## src/rtl/morse_symbol_decoder.sv

```systemverilog
// Morse key decoder: measures press/gap lengths in time-base ticks, classifies
// dots and dashes, and emits one ASCII byte per letter plus a space per word gap.
module morse_symbol_decoder #(
   parameter int unsigned DASH_TICKS       = 3,
   parameter int unsigned LETTER_GAP_TICKS = 3,
   parameter int unsigned WORD_GAP_TICKS   = 7,
   parameter int unsigned CNT_W            = 4
) (
   input  logic       in_clk,
   input  logic       rst,
   input  logic       time_base,
   input  logic       key_in,
   output logic [7:0] char_data,
   output logic       char_valid,
   output logic       sym_valid,
   output logic       sym_dash,
   output logic       busy
);

   localparam int unsigned PAT_W = 5;
   localparam int unsigned SC_W  = 3;
   localparam logic [CNT_W-1:0] CNT_MAX = {CNT_W{1'b1}};

   typedef enum logic [1:0] {ST_IDLE, ST_PRESS, ST_GAP} state_e;

   state_e             state_q, state_d;
   logic               key_meta_q, key_s_q, tb_d_q;
   logic [CNT_W-1:0]   press_q, press_d, gap_q, gap_d;
   logic [PAT_W-1:0]   pattern_q, pattern_d;
   logic [SC_W-1:0]    count_q, count_d;
   logic               ovf_q, ovf_d;
   logic [7:0]         char_data_q, char_data_d;
   logic               char_valid_q, char_valid_d;
   logic               sym_valid_q, sym_valid_d;
   logic               sym_dash_q, sym_dash_d;
   logic               busy_q, busy_d;
   logic               tick, is_dash;
   logic [CNT_W-1:0]   press_inc, gap_inc;

   // Pattern is right-aligned: the most recent symbol is the LSB, 1 = dash.
   function automatic logic [7:0] decode(input logic [SC_W-1:0] len,
                                         input logic [PAT_W-1:0] pat);
      logic [7:0] c;
      case ({len, pat})
         {3'd1, 5'b00000}: c = "E";  {3'd1, 5'b00001}: c = "T";
         {3'd2, 5'b00000}: c = "I";  {3'd2, 5'b00001}: c = "A";
         {3'd2, 5'b00010}: c = "N";  {3'd2, 5'b00011}: c = "M";
         {3'd3, 5'b00000}: c = "S";  {3'd3, 5'b00001}: c = "U";
         {3'd3, 5'b00010}: c = "R";  {3'd3, 5'b00011}: c = "W";
         {3'd3, 5'b00100}: c = "D";  {3'd3, 5'b00101}: c = "K";
         {3'd3, 5'b00110}: c = "G";  {3'd3, 5'b00111}: c = "O";
         {3'd4, 5'b00000}: c = "H";  {3'd4, 5'b00001}: c = "V";
         {3'd4, 5'b00010}: c = "F";  {3'd4, 5'b00100}: c = "L";
         {3'd4, 5'b00110}: c = "P";  {3'd4, 5'b00111}: c = "J";
         {3'd4, 5'b01000}: c = "B";  {3'd4, 5'b01001}: c = "X";
         {3'd4, 5'b01010}: c = "C";  {3'd4, 5'b01011}: c = "Y";
         {3'd4, 5'b01100}: c = "Z";  {3'd4, 5'b01101}: c = "Q";
         {3'd5, 5'b01111}: c = "1";  {3'd5, 5'b00111}: c = "2";
         {3'd5, 5'b00011}: c = "3";  {3'd5, 5'b00001}: c = "4";
         {3'd5, 5'b00000}: c = "5";  {3'd5, 5'b10000}: c = "6";
         {3'd5, 5'b11000}: c = "7";  {3'd5, 5'b11100}: c = "8";
         {3'd5, 5'b11110}: c = "9";  {3'd5, 5'b11111}: c = "0";
         default:          c = "?";
      endcase
      return c;
   endfunction

   assign tick      = time_base & ~tb_d_q;
   assign is_dash   = (press_q >= CNT_W'(DASH_TICKS));
   assign press_inc = (press_q == CNT_MAX) ? press_q : press_q + CNT_W'(1);
   assign gap_inc   = (gap_q == CNT_MAX) ? gap_q : gap_q + CNT_W'(1);

   always_ff @(posedge in_clk) begin
      if (rst) begin
         state_q      <= ST_IDLE;
         key_meta_q   <= 1'b0;
         key_s_q      <= 1'b0;
         tb_d_q       <= 1'b0;
         press_q      <= '0;
         gap_q        <= '0;
         pattern_q    <= '0;
         count_q      <= '0;
         ovf_q        <= 1'b0;
         char_data_q  <= 8'h00;
         char_valid_q <= 1'b0;
         sym_valid_q  <= 1'b0;
         sym_dash_q   <= 1'b0;
         busy_q       <= 1'b0;
      end else begin
         state_q      <= state_d;
         key_meta_q   <= key_in;
         key_s_q      <= key_meta_q;
         tb_d_q       <= time_base;
         press_q      <= press_d;
         gap_q        <= gap_d;
         pattern_q    <= pattern_d;
         count_q      <= count_d;
         ovf_q        <= ovf_d;
         char_data_q  <= char_data_d;
         char_valid_q <= char_valid_d;
         sym_valid_q  <= sym_valid_d;
         sym_dash_q   <= sym_dash_d;
         busy_q       <= busy_d;
      end
   end

   // Next-state and output logic; everything advances only on tick cycles.
   always_comb begin
      state_d      = state_q;
      press_d      = press_q;
      gap_d        = gap_q;
      pattern_d    = pattern_q;
      count_d      = count_q;
      ovf_d        = ovf_q;
      char_data_d  = char_data_q;
      char_valid_d = 1'b0;
      sym_valid_d  = 1'b0;
      sym_dash_d   = 1'b0;
      if (tick) begin
         case (state_q)
            ST_IDLE: begin
               if (key_s_q) begin
                  press_d = CNT_W'(1);
                  state_d = ST_PRESS;
               end
            end
            ST_PRESS: begin
               if (key_s_q) begin
                  press_d = press_inc;
               end else begin
                  sym_valid_d = 1'b1;
                  sym_dash_d  = is_dash;
                  if (count_q < SC_W'(5)) begin
                     pattern_d = {pattern_q[PAT_W-2:0], is_dash};
                     count_d   = count_q + SC_W'(1);
                  end else begin
                     ovf_d = 1'b1;
                  end
                  gap_d   = CNT_W'(1);
                  state_d = ST_GAP;
               end
            end
            ST_GAP: begin
               if (key_s_q) begin
                  press_d = CNT_W'(1);
                  state_d = ST_PRESS;
               end else begin
                  gap_d = gap_inc;
                  if (gap_inc == CNT_W'(LETTER_GAP_TICKS) && count_q != '0) begin
                     char_valid_d = 1'b1;
                     char_data_d  = ovf_q ? 8'h3F : decode(count_q, pattern_q);
                     pattern_d    = '0;
                     count_d      = '0;
                     ovf_d        = 1'b0;
                  end
                  if (gap_inc == CNT_W'(WORD_GAP_TICKS)) begin
                     char_valid_d = 1'b1;
                     char_data_d  = 8'h20;
                     gap_d        = '0;
                     state_d      = ST_IDLE;
                  end
               end
            end
            default: state_d = ST_IDLE;
         endcase
      end
      busy_d = (state_d != ST_IDLE);
   end

   assign char_data  = char_data_q;
   assign char_valid = char_valid_q;
   assign sym_valid  = sym_valid_q;
   assign sym_dash   = sym_dash_q;
   assign busy       = busy_q;

endmodule

```

## config.mk

```make
export PLATFORM = ihp-sg13g2
export DESIGN_NAME = morse_symbol_decoder
export DESIGN_NICKNAME = d
export VERILOG_FILES = /design/src/rtl/morse_symbol_decoder.sv
export SDC_FILE = /design/constraint.sdc
export NUM_CORES = 1
export LEC_CHECK = 0
export ABC_AREA = 1
export BUFFER_PORTS_ARGS = -buffer_cell sg13g2_buf_4
export CAP_MARGIN = 0
export CORE_UTILIZATION = 55
export DETAILED_ROUTE_END_ITERATION = 8
export GPL_ROUTABILITY_DRIVEN = 0
export PLACE_DENSITY = 0.74
export SLEW_MARGIN = 15
export SYNTH_ARGS = -nofsm -noshare
export SYNTH_HDL_FRONTEND = slang
export SYNTH_SLANG_ARGS = --single-unit
```

## constraint.sdc

```tcl
create_clock -name in_clk -period 3 [get_ports in_clk]
set_input_delay 0.6 -clock in_clk [delete_from_list [all_inputs] [get_ports in_clk]]
set_output_delay 0.6 -clock in_clk [all_outputs]
set_load 0.01 [all_outputs]
```

* After elaboration in Yosys (flattened, before gate mapping)
Cells that the tools add are included.
** Cells by class
- Mux-type cells :: 37
- Reductions and logical operators :: 16
- Equality and inequality tests :: 50
- Add/subtract/negate cells :: 3
- Bitwise logic cells :: 6
- Magnitude comparators :: 2
** Operators by type and width (number)
- case mux 7 bit (36 select lines) :: 1
- equality test 8 bit (second input constant) :: 22
- equality test 8 x 7 -> 1 bit (second input constant) :: 12
- two-way mux 4 bit :: 7
- two-way mux 8 bit :: 3
- two-way mux 5 bit :: 4
- equality test 8 x 6 -> 1 bit (second input constant) :: 2
- case mux 4 bit (2 select lines) :: 2
- inequality test 2 bit (second input constant) :: 7
- two-way mux 3 bit :: 4
- AND reduction 6 bit :: 2
- two-way mux 2 bit :: 5
- case mux 5 bit (2 select lines) :: 1
- adder 4 x 1 -> 4 bit (second input constant) :: 2
- equality test 4 bit (second input constant) :: 2
- AND reduction 4 bit :: 2
- nonzero test 2 bit :: 4
- OR reduction 4 bit :: 2
- two-way mux 1 bit :: 7
- case mux 2 bit (3 select lines) :: 1
- case mux 3 bit (2 select lines) :: 1
- NOT 1 bit :: 5
- AND reduction 5 bit :: 1
- equality test 4 x 2 -> 1 bit (second input constant) :: 1
- other kinds (14) :: 14
** Storage, ports and cells
- Bits of input ports :: 4
- Word-level logic and storage cells :: 128
- Flip-flop bits (word level) :: 34

* Logic depth before layout (Yosys ltp)
- Word-level depth :: 8
- Mapped depth :: 14
- Depth with buffers taken out :: 13

* Worst setup path after synthesis
No wires, ideal clock.
- Kind :: input to register
- Start :: in time_base
- End :: reg char_data_q[5] (netlist: char_data[5])
- Arrival time :: 1.319 ns
- Stages on the path :: 10
- Setup time :: 0.119 ns
- Slack :: 1.562 ns
- Path through :: nand2b_2 > nor2_2 > nand2_2 > inv_1 > nand2_1 > nor2_2 > o21ai_1 > nor2_1 > nand3_1 > nor2b_1
** Between the ends
- Cells in the longest elaborated chain, start to end :: 2
** RTL lines
- start, declared :: line 11 : input logic time_base,
- AND 1 bit :: line 68 : assign tick = time_base & ~tb_d_q;
- AND reduction 4 bit (no source line)
- end signal, assigned :: line 99 : char_data_q <= char_data_d;
- end, declared :: line 32 : logic [7:0] char_data_q, char_data_d;
No other way between the ends.
A chain may end at the register's enable or synchronous reset.

* Worst setup path after layout
- Start :: reg pattern_q[0]
- End :: reg char_data_q[2] (netlist: char_data[2])
** Between the ends
- Cells in the longest elaborated chain, start to end :: 5
- Elaborated cells on any way between the ends :: 40
- Classes of those cells :: eq/ne: 36; mux: 4
** RTL lines
- start, declared :: line 29 : logic [PAT_W-1:0] pattern_q, pattern_d;
- start signal, assigned :: line 96 : pattern_q <= pattern_d;
- equality test 8 bit (tied with other cells) :: line 44 : case ({len, pat})
- case mux 7 bit (36 select lines) * :: line 44
- two-way mux 8 bit * :: line 151 : char_data_d = ovf_q ? 8'h3F : decode(count_q, pattern_q);
- two-way mux 8 bit * :: line 149 : if (gap_inc == CNT_W'(LETTER_GAP_TICKS) && count_q != '0) begin
- two-way mux 8 bit * :: line 156 : if (gap_inc == CNT_W'(WORD_GAP_TICKS)) begin
Mark *: on every way between the ends. The rest lies on a longest branch, timed or not. The select of a mux whose other input is x is not followed.

==> run metrics <==
Root Buffer Master buf_4; clock skew 3.73 ps; Slew Limit Fails 0; detailed placer's ending HPWL 5.39 mm; Total Nets Final 377; worst skew pair latency 220 ps; CTS tree done; final setup vio count 0; Post-DP Area 4450 um^2; synth top area cells dfrbpq_1, nand2_1, a21oi_1; DR WL/cell 17.7 um; Crit path arrival time around 1600 ps; HP Class flop to flop; Clock transition at path regs 40 ps; die area 14700 um^2; Max-slew headroom 91.2%; Via Count 2089; crit path from pattern_q[0]$_SDFFE_PP0P_; die height 121 um; Fin. Hold Viols 0; drt via density between 5 and 6; sequential share of the synthesized area 39.6%; Distinct cells, synth 32; WHS Path Cells 1; most common cell after layout, fill and taps aside nand2_1; Post-route DRC 0; fillers 394; sequential cell area 1620 um^2; gr ovfl total 0; pwr/cell area 184 nW/um^2; # Post-CTS Setup Buffers 0; commonest non-fill, non-tap cells in the layout nand2_1, inv_1, nor2_1; clk sinks 33; synthesized area per cell roughly 13 um^2; Initial Utilization between 50% and 60%; Core ar. 7110 um^2; CP startpoint kind flop; RSZ-0062 raised after global routing no; aggregate global-route resource usage 6.98%; Synth top area share between 30% and 40%; initial antenna violation count 0; I/O Buffers 14; final worst path period share 50.7%; crit path cell chain buf_1 > nor2_2 > nand2_2 > inv_2 > nand2b_1 > nand2_2 > nor2_2 > nand2_2 > nor2_2 > nand3_1 > nand2_1 > nand2_1 > a21oi_2; Lkg Pwr 0.172 uW; Fmax achieved 658 MHz; Post-Syn Instances 316; Post-CTS Resized 0; clock buffer depth 2; vias in the first global route 2008; Post-Route Setup TNS 0 ps; cts bufs inserted 9; post-route ant nets 0; terminus of the critical flop-to-flop path char_data[2]$_SDFFE_PP0P_; worst hold start key_meta_q$_SDFF_PP0_; Tmin final 1520 ps; global-route wire length before repair 11.4 mm; Syn. warnings 1; Max stage delay on crit path 220 ps; critical path class flop to flop; fin area about 4600 um^2; fraction of layout cells with a size suffix above 1 around 17%; row count 22; Routed WL 6.68 mm; CP Capture Type flop; WP data required 3100 ps; Yosys reg bits 33; ANT cells 0; num ports 16; n_taps 0; largest net degree at the start of global routing 9; Initial DRC Count 169; R2R cell count 13; # Max-Cap Violations 0; flop2flop setup slack 1480 ps; Hold Crit Endpoint key_s_q$_SDFF_PP0_; hold buffers post-CTS 0; Die X roughly 120 um; max-fanout violation count 0; cell area after synthesis around 4100 um^2; Peak supply drop 2.46 mV; worst slew pin tran 222 ps; DRT Pass-1 Iters 4; CP Max Fanout 7; RR Startpoint pattern_q[0]$_SDFFE_PP0P_; outcome complete, no violations; area grow syn2layout 13.1%; Min Hold Slack 271 ps; largest area contributor in the netlist dfrbpq_1; Slowest cell on crit path buf_1; Multi-input gate area 2060 um^2; H-tree levels 3
==> logic make-up (layout without fill, tap and decap cells) <==
kind of cell           after synthesis  after routing  synth area share [%]
other                                2             34                 0.356
and+or+nand+nor                    176            176                  36.8
buffers and inverters               49             79                  9.43
AOI/OAI and AO/OA                   56             56                  13.8
DFF                                 33             33                  39.6
==> synth_stat cells (all sizes together) <==
library cell / number
and2: 2
nand3: 9
a21oi: 37
nor2b: 7
dfrbpq: 33
a221oi: 3
tielo: 1
inv: 42
o21ai: 11
nand4: 3
nor2: 50
a22oi: 4
nand3b: 2
nand2b: 7
nor3: 22
tiehi: 1
and3: 1
a21o: 1
or2: 3
nand2: 70
buf: 7
==> metrics by stage <==
stage	setup slack [ps]	util (%)	total power, uW	std cells
after CTS	1470	64.9	857	378
after floorplan	1560	-	626	348
after global placement	1400	62.6	632	362
final	1480	64.9	851	378
after detailed placement	1350	62.6	633	362
after global routing	1290	64.9	877	378
==> worst max-delay path: cells and delay by family (launching register included) <==
family | cells | cell delay, ps
flip-flops | 1 | 210
AO/OA/AOI/OAI | 1 | 60
buffers and inverters | 2 | 270
AND/OR/NAND/NOR | 10 | 870
==> metal layers <==
metal / track usage, % / share of wire [%] / vias up / routed length (um)
Metal2: 19.0 / 56 / 903 / 3740
Metal1: - / - / 1130 / -
Metal3: 9.78 / 40 / 56 / 2650
Metal4: 0.228 / 4.3 / 0 / 286
Metal5: 0 / 0 / - / 0
==> final cells by class <==
cell class	instances	share of cell area [%]
clock inverter	7	0.826
tie	34	5.35
timing repair buffer	21	5.51
sequential	33	35.0
multi-input combinational	232	44.8
inverter	42	5.70
clock buffer	9	2.83
==> report_power, final <==
part	total (uW)	switching, uW	internal (uW)
clock network	224	108	117
logic	25.8	17.2	8.48
registers	601	1.60	599
total	851	126	724
==> worst max path at each step <==
stage | to | slack, ps | cells past startpoint
2_1_floorplan | char_data[5]$_SDFFE_PP0P_ | 1560 | 10
3_3_place_gp | char_data[5]$_SDFFE_PP0P_ | 1400 | 11
3_5_place_dp | char_data[5]$_SDFFE_PP0P_ | 1350 | 11
4_1_cts | char_data[2]$_SDFFE_PP0P_ | 1470 | 13
5_1_grt | char_data[2]$_SDFFE_PP0P_ | 1290 | 13
6_report | char_data[2]$_SDFFE_PP0P_ | 1480 | 13
==> sequential cells by signal, indices dropped and copies added, names as in the netlist, 2 cells and up <==
name       count
gap_q          4
char_data      7
press_q        4
pattern_q      5
count_q        3
state_q        2
No activity file was read; power rests on OpenSTA's default activity.
